## config.mk

```make
export PLATFORM = ihp-sg13g2
export DESIGN_NAME = z_writeback_flat
export DESIGN_NICKNAME = d
export VERILOG_FILES = /design/src/rtl/mini_src_pkg.sv /design/src/rtl/z_writeback_if.sv /design/src/rtl/z_flags.sv /design/src/rtl/z_writeback.sv /design/src/flat_wrapper.sv
export SDC_FILE = /design/constraint.sdc
export NUM_CORES = 1
export LEC_CHECK = 0
export BUFFER_PORTS_ARGS = -buffer_cell sg13g2_buf_4
export CAP_MARGIN = 20
export CORE_MARGIN = 20
export CORE_UTILIZATION = 23
export DETAILED_ROUTE_END_ITERATION = 10
export PLACE_DENSITY = 0.54
export SKIP_LAST_GASP = 1
export SLEW_MARGIN = 30
export SYNTH_ARGS = -nofsm -noshare
export SYNTH_HDL_FRONTEND = slang
export SYNTH_SLANG_ARGS = --single-unit
```

## constraint.sdc

```tcl
create_clock -name clock -period 1.1 [get_ports clock]
set_input_delay 0.165 -clock clock [delete_from_list [all_inputs] [get_ports clock]]
set_output_delay 0.165 -clock clock [all_outputs]
set_load 0.05 [all_outputs]
```

## src/rtl/mini_src_pkg.sv

```systemverilog
// Shared constants for the write-back path: ALU opcodes, beat destinations and
// the write-back FSM state type.
package mini_src_pkg;

    localparam logic [4:0] ALU_OP_MUL = 5'b01111;
    localparam logic [4:0] ALU_OP_DIV = 5'b10000;
    localparam logic [4:0] ALU_OP_CLR = 5'b11111;

    localparam logic [1:0] DEST_Z  = 2'b00;
    localparam logic [1:0] DEST_LO = 2'b01;
    localparam logic [1:0] DEST_HI = 2'b10;

    typedef enum logic [1:0] {
        ST_IDLE    = 2'b00,
        ST_SEND_Z  = 2'b01,
        ST_SEND_LO = 2'b10,
        ST_SEND_HI = 2'b11
    } wb_state_t;

    // Wide ops return a double-width result that goes out as an LO/HI pair.
    function automatic logic is_wide(input logic [4:0] op);
        return (op == ALU_OP_MUL) || (op == ALU_OP_DIV);
    endfunction

endpackage

```

## src/rtl/z_writeback_if.sv

```systemverilog
// Result-in / beat-out bundle of the write-back block; slave is the block side,
// master is the surrounding pipeline (ALU upstream, register file downstream).
interface z_writeback_if #(
    parameter int DATA_W = 32
);
    logic [4:0]          control;
    logic [2*DATA_W-1:0] result;
    logic                in_valid;
    logic                in_ready;
    logic [DATA_W-1:0]   out_data;
    logic [1:0]          out_dest;
    logic                out_valid;
    logic                out_ready;
    logic                busy;
    logic                flag_zero;
    logic                flag_neg;

    modport slave (
        input  control, result, in_valid, out_ready,
        output in_ready, out_data, out_dest, out_valid, busy, flag_zero, flag_neg
    );

    modport master (
        output control, result, in_valid, out_ready,
        input  in_ready, out_data, out_dest, out_valid, busy, flag_zero, flag_neg
    );
endinterface

```

## src/rtl/z_flags.sv

```systemverilog
// Condition flags for a captured ALU result; wide ops are judged over the full
// double-width result, narrow ops over the low beat only.
module z_flags
    import mini_src_pkg::*;
#(
    parameter int DATA_W = 32
) (
    input  logic [4:0]          control,
    input  logic [2*DATA_W-1:0] result,
    output logic                zero,
    output logic                neg
);

    always_comb begin
        zero = 1'b0;
        neg  = 1'b0;
        if (control == ALU_OP_CLR) begin
            zero = 1'b1;
            neg  = 1'b0;
        end else if (is_wide(control)) begin
            zero = (result == '0);
            neg  = result[2*DATA_W-1];
        end else begin
            zero = (result[DATA_W-1:0] == '0);
            neg  = result[DATA_W-1];
        end
    end

endmodule

```

## src/rtl/z_writeback.sv

```systemverilog
// ALU write-back sequencer: turns one captured result into Z, or LO then HI, beats.
// Optional condition flags are built when Z_WRITEBACK_FLAGS_EN is defined.
module z_writeback
    import mini_src_pkg::*;
#(
    parameter int DATA_W = 32
) (
    input  logic              clock,
    input  logic              clear,
    z_writeback_if.slave      bus,
    output wb_state_t         dbg_state,
    output logic [DATA_W-1:0] dbg_zlo,
    output logic [DATA_W-1:0] dbg_zhi
);

    // Handshakes: a transfer happens on a rising edge where valid && ready are
    // both high; a valid side holds its payload unchanged until that edge.
    wb_state_t         state;
    logic [DATA_W-1:0] zlo;
    logic [DATA_W-1:0] zhi;
    logic [DATA_W-1:0] out_data_q;
    logic [1:0]        out_dest_q;
    logic              out_valid_q;
    logic              in_ready_q;
    logic              capture;
    logic [DATA_W-1:0] res_lo;
    logic [DATA_W-1:0] res_hi;

    assign capture = bus.in_valid && in_ready_q;
    assign res_lo  = bus.result[DATA_W-1:0];
    assign res_hi  = bus.result[2*DATA_W-1:DATA_W];

    always_ff @(posedge clock or negedge clear) begin
        if (!clear) begin
            state       <= ST_IDLE;
            zlo         <= '0;
            zhi         <= '0;
            out_data_q  <= '0;
            out_dest_q  <= DEST_Z;
            out_valid_q <= 1'b0;
            in_ready_q  <= 1'b1;
        end else begin
            case (state)
                ST_IDLE: begin
                    if (capture) begin
                        if (is_wide(bus.control)) begin
                            zlo         <= res_lo;
                            zhi         <= res_hi;
                            out_data_q  <= res_lo;
                            out_dest_q  <= DEST_LO;
                            out_valid_q <= 1'b1;
                            in_ready_q  <= 1'b0;
                            state       <= ST_SEND_LO;
                        end else if (bus.control == ALU_OP_CLR) begin
                            zlo <= '0;
                            zhi <= '0;
                        end else begin
                            // Narrow ops leave zhi holding the last wide result.
                            zlo         <= res_lo;
                            out_data_q  <= res_lo;
                            out_dest_q  <= DEST_Z;
                            out_valid_q <= 1'b1;
                            in_ready_q  <= 1'b0;
                            state       <= ST_SEND_Z;
                        end
                    end
                end
                ST_SEND_Z, ST_SEND_HI: begin
                    if (bus.out_ready) begin
                        out_valid_q <= 1'b0;
                        in_ready_q  <= 1'b1;
                        state       <= ST_IDLE;
                    end
                end
                ST_SEND_LO: begin
                    if (bus.out_ready) begin
                        out_data_q <= zhi;
                        out_dest_q <= DEST_HI;
                        state      <= ST_SEND_HI;
                    end
                end
                default: state <= ST_IDLE;
            endcase
        end
    end

`ifdef Z_WRITEBACK_FLAGS_EN
    logic fz_next;
    logic fn_next;
    logic fz_q;
    logic fn_q;

    z_flags #(.DATA_W(DATA_W)) u_flags (
        .control (bus.control),
        .result  (bus.result),
        .zero    (fz_next),
        .neg     (fn_next)
    );

    always_ff @(posedge clock or negedge clear) begin
        if (!clear) begin
            fz_q <= 1'b0;
            fn_q <= 1'b0;
        end else if (capture) begin
            fz_q <= fz_next;
            fn_q <= fn_next;
        end
    end

    assign bus.flag_zero = fz_q;
    assign bus.flag_neg  = fn_q;
`else
    assign bus.flag_zero = 1'b0;
    assign bus.flag_neg  = 1'b0;
`endif

    assign bus.in_ready  = in_ready_q;
    assign bus.out_valid = out_valid_q;
    assign bus.out_data  = out_data_q;
    assign bus.out_dest  = out_dest_q;
    assign bus.busy      = (state != ST_IDLE);

    assign dbg_state = state;
    assign dbg_zlo   = zlo;
    assign dbg_zhi   = zhi;

endmodule

```

## src/flat_wrapper.sv

```systemverilog
// flat-port wrapper written by rule: the top's interface ports become plain ports
module z_writeback_flat import mini_src_pkg::*;
#(
    parameter int DATA_W = 32
)
  (clock, clear, dbg_state, dbg_zlo, dbg_zhi, bus_control, bus_result, bus_in_valid, bus_out_ready, bus_in_ready, bus_out_data, bus_out_dest, bus_out_valid, bus_busy, bus_flag_zero, bus_flag_neg);
  z_writeback_if #(.DATA_W(DATA_W)) bus_i ();
  input  logic clock;
  input  logic clear;
  output wb_state_t dbg_state;
  output logic [DATA_W-1:0] dbg_zlo;
  output logic [DATA_W-1:0] dbg_zhi;
  input wire logic [$bits(bus_i.control)-1:0] bus_control;
  input wire logic [$bits(bus_i.result)-1:0] bus_result;
  input wire logic [$bits(bus_i.in_valid)-1:0] bus_in_valid;
  input wire logic [$bits(bus_i.out_ready)-1:0] bus_out_ready;
  output wire logic [$bits(bus_i.in_ready)-1:0] bus_in_ready;
  output wire logic [$bits(bus_i.out_data)-1:0] bus_out_data;
  output wire logic [$bits(bus_i.out_dest)-1:0] bus_out_dest;
  output wire logic [$bits(bus_i.out_valid)-1:0] bus_out_valid;
  output wire logic [$bits(bus_i.busy)-1:0] bus_busy;
  output wire logic [$bits(bus_i.flag_zero)-1:0] bus_flag_zero;
  output wire logic [$bits(bus_i.flag_neg)-1:0] bus_flag_neg;
  assign bus_i.control = bus_control;
  assign bus_i.result = bus_result;
  assign bus_i.in_valid = bus_in_valid;
  assign bus_i.out_ready = bus_out_ready;
  assign bus_in_ready = bus_i.in_ready;
  assign bus_out_data = bus_i.out_data;
  assign bus_out_dest = bus_i.out_dest;
  assign bus_out_valid = bus_i.out_valid;
  assign bus_busy = bus_i.busy;
  assign bus_flag_zero = bus_i.flag_zero;
  assign bus_flag_neg = bus_i.flag_neg;
  z_writeback #(.DATA_W(DATA_W)) u_core (.clock(clock), .clear(clear), .bus(bus_i), .dbg_state(dbg_state), .dbg_zlo(dbg_zlo), .dbg_zhi(dbg_zhi));
endmodule
```

After elaboration in Yosys (flattened, before gate mapping)

Cells that the tools add are included.

Register bits: 102
Bits of input ports: 73
Output and inout bits: 105
Word-level logic and storage cells: 60

Eq/ne operators: 10
Mux-type cells: 30
Reduce and logical (&&, ||, !) cells: 13

Operator list:

| cell                                                                  | count |
|---|---|
| 32-bit two-way mux                                                    | 8 |
| 32-bit one-hot mux with 2 select lines                                | 1 |
| 2-bit two-way mux                                                     | 9 |
| 4-bit AND reduction                                                   | 3 |
| 5-bit equality test, second input constant                            | 2 |
| 1-bit two-way mux                                                     | 8 |
| 2-bit nonzero test                                                    | 4 |
| 2-bit one-hot mux with 3 select lines                                 | 1 |
| 5-bit by 4-bit equality test with 1-bit output, second input constant | 1 |
| 2-bit equality test, second input constant                            | 2 |
| 2-bit != test, second input constant                                  | 2 |
| 1-bit one-hot mux with 2 select lines                                 | 2 |
| 2-bit one-hot mux with 2 select lines                                 | 1 |
| 3-bit by 2-bit != test with 1-bit output, second input constant       | 1 |
| 3-bit AND reduction                                                   | 1 |
| 2-bit by 1-bit equality test with 1-bit output, second input constant | 1 |
| 2-bit zero test                                                       | 1 |
| 2-bit by 1-bit != test with 1-bit output, second input constant       | 1 |
| 2-bit AND reduction                                                   | 1 |
| 2-bit OR reduction                                                    | 1 |
| 1-bit logical AND                                                     | 1 |
| 1-bit logical OR                                                      | 1 |

Longest topological paths before layout

Gate-level depths: netlist of run 1.

Depth in word-level cells: 5
Gate-level depth with buffers: 6
Mapped depth without buffers: 4

Least setup slack after synthesis of run 1

No wires, ideal clock.

Kind: reg-to-reg
From: register u_core.state[0], in the netlist u_core.dbg_state[0]
To: register u_core.out_data_q[0], in the netlist u_core.bus.out_data[0]
Library setup time: 0.123 ns
Arrival time: 1.112 ns
Required time: 0.977 ns
Slack: -0.136 ns
Stages on the path, launching flop included: 6
Path buffers: 2
Clock period less this slack: 1.236 ns
Cells stage by stage: dfrbpq_1 nand2b_1 buf_1 buf_1 mux2_1 mux2_1

Word-level cells in the longest chain between the ends: 3
Elaborated cells between the ends (all ways): 8
Those cells by class: eq/ne (4); mux (1); reduce/logical (3)

RTL lines:

| element                                                       | RTL line          | source |
|---|---|---|
| from (decl)                                                   | z_writeback.sv:18 | `wb_state_t state;` |
| from (signal assigned)                                        | z_writeback.sv:35 | `state <= ST_IDLE;` |
| from (signal assigned)                                        | z_writeback.sv:53 | `state <= ST_SEND_LO;` |
| from (signal assigned)                                        | z_writeback.sv:64 | `state <= ST_SEND_Z;` |
| 2-bit equality test / 2-bit zero test (equally long branches) | z_writeback.sv:43 | `case (state)` |
| 2-bit != test (no line) (tied with other cells)               | n/a               |  |
| 4-bit AND reduction (no line)                                 | n/a               |  |
| to (signal assigned)                                          | z_writeback.sv:49 | `out_data_q <= res_lo;` |
| to (signal assigned)                                          | z_writeback.sv:60 | `out_data_q <= res_lo;` |
| to (signal assigned)                                          | z_writeback.sv:77 | `out_data_q <= zhi;` |
| to (decl)                                                     | z_writeback.sv:21 | `logic [DATA_W-1:0] out_data_q;` |

Parallel ways exist; a longest one is shown, timed or not.
A chain may end at the register's enable or synchronous reset.

Final worst setup path of run 1

From: register u_core.state[0], in the netlist u_core.dbg_state[0]
To: register u_core.zhi[22], in the netlist u_core.dbg_zhi[22]

Word-level cells in the longest chain between the ends: 2

RTL lines:

| element                       | RTL line          | source |
|---|---|---|
| 2-bit zero test               | z_writeback.sv:43 |  |
| 3-bit AND reduction (no line) | n/a               |  |
| to (signal assigned)          | z_writeback.sv:48 | `zhi <= res_hi;` |
| to (decl)                     | z_writeback.sv:20 | `logic [DATA_W-1:0] zhi;` |

Every way passes these cells.

==> metrics, run 1 <==
part of the power in combinational logic=39.5%; first-pass GRT wire length=32900 um; Hold Fails Final Rpt=0; GPL Wtd Cong=0.545; GRT Residual Overflow=0; DP Worst Slack=-50.1 ps; Worst setup SP type=register; max_cap viols=0; total core area=34900 um^2; Crit path required time=1280 ps; mapped cell area=8220 um^2; Max Fanout on Critical Path=8; FF+latch count, synth=102; period utilisation layout=93.4%; CP max-delay cell=dfrbpq_2; Yosys warning count=1; Slew headroom=91.0%; post-route insts no fill=671; post-DP HPWL=18700 um; clk root buf=buf_8; Inserted Clock Buffers=17; Die W=229 um; worst setup path class=register to register; PwrDens=1550 nW/um^2; peak supply drop=19.0 mV; total number of vias=3716; final instance area=12300 um^2; initial core utilization=23.5%; CP Capture Type=register; initial antenna violation count=0; Max Root-Sink Buffers=2; worst-margin pin slew=226 ps; share of cells above drive strength 1=36.8%; sequential share of the synthesized area=60.8%; Min-Delay Path Class=input pin to register; Pre-antenna DRT Iters=4; DRT Wirelength=22500 um; Placement Cell Area=11400 um^2; CP delay by family, top=buffers and inverters; post-layout util=35.1%; largest net degree at the start of global routing=17; violated checks=max-fanout violations; CTS tree=done; clock power share=17.4%; Static Leak=1520 nW; worst clock skew=3.61 ps; Critical Path, Cell by Cell=nor2_2 -> buf_2 -> nand3_1 -> buf_4 -> buf_1 -> buf_4 -> o21ai_1 -> o21ai_1; Reg power frac=43.1%; Port-buffer cells=175; # nets final=736; Worst-path clk slew=30 ps; Die Span Y=229 um; status=finished with violations; most frequent cells in the layout=buf_4 (186), dfrbpq_1 (100), o21ai_1 (98); DR vias/cell=5.54; Critical Path Max Stage Delay=190 ps; max-fanout violation count=1; Die ar.=52500 um^2; Final TNS setup=0 ps; Post-DRT Antenna Nets=0; Iter 0 DRT Violations=128; Int Power=0.0127 W; DR DRC count=0; Synth Area per Inst=19.7 um^2; PnR worst setup slack=72.6 ps; filler cell count in the final layout=2212; # hold bufs at CTS=0; area grow syn2layout=49.3%; Antenna diodes=0; most common cell after layout, fill and taps aside=buf_4; All-Layer GR Usage=5.76%; Inst Count DP=641; Sinks on Clock Net=102; CP bufs+invs=4; f_max=973 MHz; DR WL/cell=33.6 um; H-tree Lvls=4; I/O Pins=178; Slew Viols, Final=0; CP arrival=1200 ps; vias in the first global route=4220; Site Rows=49; RSZ-0062 raised after global routing=true; R2R setup slack=70 ps; min Tclk post-route=1030 ps; worst skew pair latency=300 ps; n_taps=0; Psw=0.00635 W; Synth Instances=417; # setup viols final=0; Sw Ratio=33.3%; Synth cell types=21
-- what timing repair did --
item | CTS | global route
endpoints found under the hold margin | 0 | 0
resized for setup | 3 | 8
cloned | 0 | 0
pin swaps | 1 | 1
endpoints found under the setup margin | 12 | 47
setup buffers | 2 | 1
-- power groups by stage --
| stage | clock network [W] | logic (W) | registers (W) |
|---|---|---|---|
| final | 0.00333 | 0.00753 | 0.00822 |
| after global routing | 0.00353 | 0.00797 | 0.00838 |
| after CTS | 0.00340 | 0.00762 | 0.00825 |
| after detailed placement | 0 | 0.00757 | 0.00828 |
| after global placement | 0 | 0.00751 | 0.00824 |
| after floorplan | 0 | 0.00180 | 0.0107 |
-- worst reg2reg max path, delay by kind of cell, from the launching register on --
kind / cells / stage delay (ps)
DFF: 1 / 190
AOI/OAI and AO/OA: 2 / 190
buffers and inverters: 4 / 380
and+or+nand+nor: 2 / 150
-- sequential cells by signal, indices dropped and copies added, names as in the netlist --
register,cells
u_core.bus.in_ready,1
u_core.bus.out_data,32
u_core.bus.out_dest,2
u_core.bus.out_valid,1
u_core.dbg_state,2
u_core.dbg_zhi,32
u_core.dbg_zlo,32
-- cells in the mapped netlist, drive strengths merged --
library cell	instances	area share [%]
dfrbpq	102	61
o21ai	98	11
inv	69	4.6
mux2	65	14
nand3	33	3.6
buf	30	3.3
nand2	5	0.49
a21o	3	0.46
nor2	3	0.31
a21oi	2	0.29
and3	2	0.31
a221oi	1	0.18
and4	1	0.18
nand2b	1	0.11
nor4	1	0.13
tielo	1	0.088
-- metal layers --
layer   GRT usage [%]  wire length [um]  up-vias
Metal4              0                79        0
Metal3           9.75             10800       15
Metal1              -                 -     1980
Metal5              0                 0        -
Metal2           13.7             11600     1721
-- layout make-up --
type                       instances  area [um^2]  share of cell area, %
clock buffer                      17          749                   6.11
clock inverter                    10         54.4                  0.444
inverter                          69          377                   3.08
multi-input combinational        215         2570                   20.9
sequential                       102         5000                   40.7
tie                                2         14.5                  0.118
timing repair buffer             256         3510                   28.6
-- logic make-up after synthesis --
group / synth area share [%]
multiplexers: 14.3
AO/OA/AOI/OAI: 11.7
other: 0.0883
flip-flops: 60.8
buffers and inverters: 7.86
AND/OR/NAND/NOR: 5.17
-- metrics by stage --
step | hold WS, ps | power [W]
CTS | 0.662 | 0.0193
floorplan | 262 | 0.0125
finish | 28.5 | 0.0191
detailed placement | 293 | 0.0159
global placement | 291 | 0.0158
global route | 9.02 | 0.0199
-- final timing paths --
kind                                startpoint  cells past startpoint            endpoint
hold / removal                  bus_result[31]                      3  u_core.dbg_zlo[31]
hold reg to reg             u_core.dbg_zlo[29]                      2  u_core.dbg_zlo[29]
setup / recovery           u_core.dbg_state[0]                      8  u_core.dbg_zhi[22]
setup reg to reg           u_core.dbg_state[0]                      8  u_core.dbg_zhi[22]
min in group asynchronous                clear                      1  u_core.dbg_zhi[21]
max in group asynchronous                clear                      3  u_core.dbg_zhi[30]
(Power assumes the default switching activity.)
==> run 2: changes to the inputs <==
Settings changed: ABC_AREA set to 1, CTS_CLUSTER_SIZE set to 6, PLACE_DENSITY 0.54 to 0.53.
==> run 2 against run 1 <==
The run still ends with max-fanout violations unresolved; die area increased by 9.4%; cell area increased by 8.0%; hold slack improved by 21 ps; first-iteration DRC count increased by 41%; maximum frequency decreased by 1.2%; largest cell class unchanged; highest routed layer unchanged.
==> metrics, run 2 <==
xor and xnor area share after synthesis=0% (unchanged); Worst setup SP type=register; Crit path required time=1290 ps (about the same); GPL Wtd Cong=0.512 (-5.9%); worst clock skew=7.59 ps (+3.98 ps); worst setup path class=register to register; vias in the first global route=4966 (+18%); fraction of synthesized area in multiplexers=0% (-14 points); Min-Delay Path Class=input pin to register; multi-input logic area=3260 um^2 (+27%); Synth top cells by count=nand2_1 (173), dfrbpq_1 (102), inv_1 (70); Slew Viols, Final=0 (unchanged); share of cells above drive strength 1=35.2% (-1.6 points); Die W=240 um (+4.6%); routing usage on Metal4=0% (unchanged); mapped cell area=9160 um^2 (+11%); count leader, synth=nand2_1; Synth Instances=608 (+46%); Hold Fails Final Rpt=0 (unchanged); max-fanout violation count=1 (unchanged); largest cells by area after synthesis=dfrbpq_1 (55%), nand2_1 (14%), a21oi_1 (6.4%); Post-DRT Antenna Nets=0 (unchanged); CTS tree=done; Die ar.=57400 um^2 (+9.4%); # nets final=938 (+27%); RSZ-0062 raised after global routing=true; Iter 0 DRT Violations=181 (+41%); initial antenna violation count=0 (unchanged); sequential share of the synthesized area=54.5% (-6.2 points); PwrDens=660 nW/um^2 (-58%); Max Root-Sink Buffers=2 (unchanged); DRT Wirelength=26100 um (+16%); Synth Area per Inst=15.1 um^2 (-24%); Worst-path clk slew=30 ps (about the same); DR WL/cell=29.8 um (-11%); most frequent cells in the layout=buf_4 (188), nand2_1 (165), dfrbpq_1 (100); Site Rows=52 (+6.1%); worst-margin pin slew=239 ps (+13.0 ps); All-Layer GR Usage=6.06% (+0.30 points); Static Leak=1700 nW (+12%); largest net degree at the start of global routing=17 (unchanged); f_max=962 MHz (-1.2%); Metal3 Use GR=9.25% (-0.51 points); n_taps=0 (unchanged); Synth cell types=17 (-19%); post-layout util=33.8% (-1.3 points); Yosys warning count=1 (unchanged); I/O Pins=178 (unchanged); clk root buf=buf_8; post-synthesis compound-gate area fraction=9.96% (-1.8 points); Critical Path Max Stage Delay=180 ps (about the same); most common cell after layout, fill and taps aside=buf_4; Die Span Y=240 um (+4.6%); # setup viols final=0 (unchanged); Antenna diodes=0 (unchanged); CP max-delay cell=dfrbpq_2; CP bufs+invs=5 (+1); min Tclk post-route=1040 ps (+12.0 ps); peak supply drop=59.1 mV (+210%); GRT Residual Overflow=0 (unchanged); Pre-antenna DRT Iters=4 (unchanged); Power, Total=0.00874 W (-54%); total core area=39200 um^2 (+12%); Sinks on Clock Net=102 (unchanged); main flop type after synthesis=dfrbpq_1; violated checks=max-fanout violations; Metal2 Resource Use GR=15.7% (+2.0 points); H-tree Lvls=4 (unchanged); filler cell count in the final layout=2634 (+19%); CP arrival=1230 ps (+30 ps); CP delay by family, top=buffers and inverters; Critical Path, Cell by Cell=inv_2 -> nand2_2 -> nor2_2 -> buf_2 -> inv_4 -> a21oi_2 -> buf_8 -> buf_2 -> nand2_2 -> nand2_1; worst skew pair latency=300 ps (about the same); DR DRC count=0 (unchanged); Max Fanout on Critical Path=8 (unchanged); post-synth top area share=54.5% (-6.2 points); post-DP HPWL=22000 um (+17%); FF+latch count, synth=102 (unchanged); area leader, netlist=dfrbpq_1; Inserted Clock Buffers=17 (unchanged); area grow syn2layout=44.6%; simple logic cell fraction of the synthesized area=25.3% (+20 points); status=finished with violations; Slew headroom=90.5% (-0.52 points); DR vias/cell=5.21 (-5.8%); GRT busiest layer=Metal2; first-pass GRT wire length=38100 um (+16%); CP Capture Type=register; max_cap viols=0 (unchanged); R2R setup slack=60 ps (about the same); Port-buffer cells=175 (unchanged); total number of vias=4578 (+23%); combinational family with the most area after synthesis=simple AND/OR/NAND/NOR gates; # hold bufs at CTS=0 (unchanged); FF+latch area=5000 um^2 (unchanged); period utilisation layout=94.5% (+1.1 points); initial core utilization=23.4% (-0.13 points)
## run 2: changes by cell type after synthesis, sizes merged
cell    before  now
and3         2    0
and4         1    0
nor2         3   36
mux2        65    0
nand2        5  217
buf         30   42
a21oi        2   66
nand2b       1    0
inv         69   75
nand3       33   35
a21o         3    0
o21ai       98   34
a221oi       1    0
nor4         1    0
## run 2: stage by stage
step / instances / hold slack (ps) / TNS [ps] / setup WS (ps) / cell area, um^2
6_report: 878 / 49.7 / 0 / 60.6 / 13300
5_1_grt: 878 / 24.6 / -187 / -18.4 / 13300
4_1_cts: 870 / 27.0 / 0 / 2.75 / 13000
3_5_place_dp: 838 / 284 / 0 / 7.66 / 12200
3_3_place_gp: 837 / 281 / 0 / 25.6 / 12200
2_1_floorplan: 609 / 262 / -3300 / -52.4 / 9190
## run 2: logic make-up after synthesis
kind of cell | Yosys count
AO/OA/AOI/OAI | 100
buffers and inverters | 117
other | 1
AND/OR/NAND/NOR | 288
flip-flops | 102
## run 2: report_power, final
| group | internal [W] | switching [W] |
|---|---|---|
| logic | 0.000167 | 0.000149 |
| registers | 0.00500 | 0 |
| clock network | 0.00226 | 0.00116 |
| total | 0.00743 | 0.00131 |
## run 2: worst paths after layout
path	startpoint	end	depth (start not counted)
setup / recovery	u_core.dbg_state[0]	u_core.dbg_zhi[24]	10
hold / removal	bus_result[26]	u_core.dbg_zlo[26]	3
setup reg to reg	u_core.dbg_state[0]	u_core.dbg_zhi[24]	10
hold reg to reg	u_core.dbg_zlo[21]	u_core.dbg_zlo[21]	2
max in group asynchronous	clear	u_core.dbg_state[0]	4
min in group asynchronous	clear	u_core.bus.out_dest[0]	2
## run 2: routing by layer
layer / wire length, um / part of all wire, %
Metal2: 15000 / 57
Metal4: 193 / 0.74
Metal3: 11000 / 42
Metal5: 0 / 0
## run 2: worst reg2reg max path, stage by stage (launching register included)
cell and delay [ps]:
dfrbpq_2 180, inv_2 40, nand2_2 80, nor2_2 100, buf_2 100, inv_4 50
a21oi_2 80, buf_8 110, buf_2 100, nand2_2 50, nand2_1 30
## run 2: cell type report
cell class,instances,share of cell area [%]
Multi-Input combinational cell,388,24.6
Clock inverter,10,0.411
Inverter,75,3.18
Timing Repair Buffer,279,28.0
Clock buffer,22,5.93
Sequential cell,102,37.7
Tie cell,2,0.110
## run 2: timing repair
item                                    CTS  global route
pin swaps                                 2             2
endpoints found under the setup margin    1            76
endpoints found under the hold margin     0             0
gates resized for setup                   0            21
setup buffers                             0             8
==> run 3: changes to the inputs <==
Settings changed: PLACE_DENSITY 0.53 to 0.52.
Clock period 1.1 ns to 1.27 ns, I/O delays scaled along.
==> run 3 against run 2 <==
The run still ends with max-fanout violations unresolved; non-clock buffer count fell by 15; utilization fell by 1.1 points; cell count decreased by 2.3%; via count decreased by 1.0%; highest routed layer unchanged; sequential cell count did not move; first-iteration DRC count rose by 12%.
==> metrics, run 3 (same netlist as run 2, synthesis figures left out) <==
Worst setup SP type=register; Die Span Y=240 um (unchanged); violated checks=max-fanout violations; GRT Residual Overflow=0 (unchanged); share of cells above drive strength 1=31.9% (-3.3 points); I/O Pins=178 (unchanged); Slew Viols, Final=0 (unchanged); PostCTS Resize Cnt=0 (unchanged); worst skew pair latency=300 ps (about the same); total number of vias=4532 (-1.0%); # nets final=923 (-1.6%); hold_ws=72.2 ps (+22.5 ps); CP endpoint=u_core.dbg_zlo[5]; initial antenna violation count=0 (unchanged); max-fanout violation count=1 (unchanged); DR DRC count=0 (unchanged); Critical Path, Cell by Cell=inv_2 -> nand2_2 -> nor2_2 -> nand2_2 -> buf_4 -> buf_2 -> buf_1 -> o21ai_1; DRT Wirelength=26400 um (+0.96%); Final TNS setup=0 ps (unchanged); Power, Total=0.00751 W (-14%); CTS tree=done; Iter 0 DRT Violations=203 (+12%); # hold bufs at CTS=0 (unchanged); # Post-CTS Setup Buffers=0 (unchanged); Most common cell on crit path=nand2_2; # setup viols final=0 (unchanged); R2R setup slack=80 ps (+20 ps); Die W=240 um (unchanged); status=finished with violations; Crit path required time=1440 ps (+150 ps); Hold Fails Final Rpt=0 (unchanged); Critical Path Max Stage Delay=210 ps (+30 ps); min Tclk post-route=1190 ps (+154 ps); post-DP HPWL=22100 um (+0.58%); Metal3 routed WL=11100 um (+0.83%); worst-margin pin slew=237 ps (-2.59 ps); wire length on Metal2=15000 um (-0.21%); area grow syn2layout=40.1%; Sinks on Clock Net=102 (unchanged); GPL Wtd Cong=0.511 (-0.21%); max_cap viols=0 (unchanged); Max Fanout on Critical Path=8 (unchanged); PwrDens=585 nW/um^2 (-11%); Port-buffer cells=175 (unchanged); RR Startpoint=u_core.dbg_state[1]; Min-Delay Path Class=input pin to register; total core area=39200 um^2 (unchanged); R2R depth=8 (-2); Slew headroom=90.6% (+0.10 points); f_max=838 MHz (-13%); period utilisation layout=94.0% (-0.51 points); n_taps=0 (unchanged); DR top layer=Metal4; peak supply drop=16.1 mV (-73%); Worst setup startpoint=u_core.dbg_state[1]; Reg-to-Reg End=u_core.dbg_zlo[5]; Detail Route Metal4 WL=384 um (+99%); clk root buf=buf_8; initial core utilization=23.4% (unchanged); H-tree Lvls=4 (unchanged); Die ar.=57400 um^2 (unchanged); Inserted Clock Buffers=17 (unchanged); DR vias/cell=5.28 (+1.3%); Max Root-Sink Buffers=2 (unchanged); worst clock skew=8.15 ps (+0.561 ps); first-pass GRT wire length=38800 um (+1.7%); Static Leak=1740 nW (+1.8%); DR WL/cell=30.8 um (+3.3%); Antenna diodes=0 (unchanged); CP max-delay cell=dfrbpq_1; Post-DRT Antenna Nets=0 (unchanged); largest net degree at the start of global routing=17 (unchanged); most common cell after layout, fill and taps aside=buf_4; CP Capture Type=register; vias in the first global route=5017 (+1.0%); most frequent cells in the layout=buf_4 (180), nand2_1 (173), dfrbpq_1 (102); Pre-antenna DRT Iters=4 (unchanged); Site Rows=52 (unchanged); All-Layer GR Usage=6.17% (+0.11 points); CP arrival=1370 ps (+140 ps); Worst-path clk slew=30 ps (about the same); worst setup path class=register to register
[run 3: cell types whose count changed in the layout (fill, tap and decap cells not counted), moves of 5 or more]
cell,change
buf_1,+5
buf_2,-10
buf_4,-8
buf_8,-5
nand2_1,+8
nand2_2,-8
[run 3: layout make-up]
class / instances / area [um^2]
clock inverter: 10 / 54.4
clock buffer: 17 / 749
multi-input combinational: 388 / 3230
tie: 2 / 14.5
sequential: 102 / 5000
fill: 2594 / 26300
timing repair buffer: 264 / 3370
inverter: 75 / 421
[run 3: worst min-delay path by stage]
stage | from | endpoint | slack [ps] | cells past startpoint
4_1_cts | bus_result[25] | u_core.dbg_zlo[25] | 50 | 3
3_3_place_gp | u_core.bus.out_dest[1] | u_core.bus.out_dest[1] | 280 | 2
2_1_floorplan | clear | u_core.bus.in_ready | 290 | 0
6_report | bus_result[7] | u_core.dbg_zlo[7] | 70 | 3
3_5_place_dp | u_core.bus.out_dest[1] | u_core.bus.out_dest[1] | 280 | 2
5_1_grt | bus_result[9] | u_core.dbg_zlo[9] | 30 | 3
[run 3: critical path: cells and delay by family, from the launching register on]
family,cells,cell delay [ps]
flip-flops,1,210
buffers and inverters,4,470
AO/OA/AOI/OAI,1,110
AND/OR/NAND/NOR,3,280
[run 3: power by group]
group	internal, W	total [W]	switching [W]
combinational	0.000139	0.000269	0.000129
clock	0.00191	0.00290	0.000992
sequential	0.00433	0.00433	0
[run 3: through the flow]
| step | util (%) | instance area (um^2) | setup WS (ps) | std cells |
|---|---|---|---|---|
| 4_1_cts | 32.8 | 12800 | 0.999 | 857 |
| 3_5_place_dp | 30.7 | 12000 | 15.9 | 830 |
| 3_3_place_gp | 30.7 | 12000 | 17.9 | 830 |
| 2_1_floorplan | - | 9170 | 34.6 | 609 |
| 6_report | 32.8 | 12800 | 76.4 | 858 |
| 5_1_grt | 32.8 | 12800 | -7.16 | 858 |
[run 3: layer usage]
metal | GRT usage (%) | vias up
Metal5 | 0 | -
Metal4 | 0.0453 | 0
Metal1 | - | 2450
Metal3 | 9.28 | 30
Metal2 | 16.1 | 2052
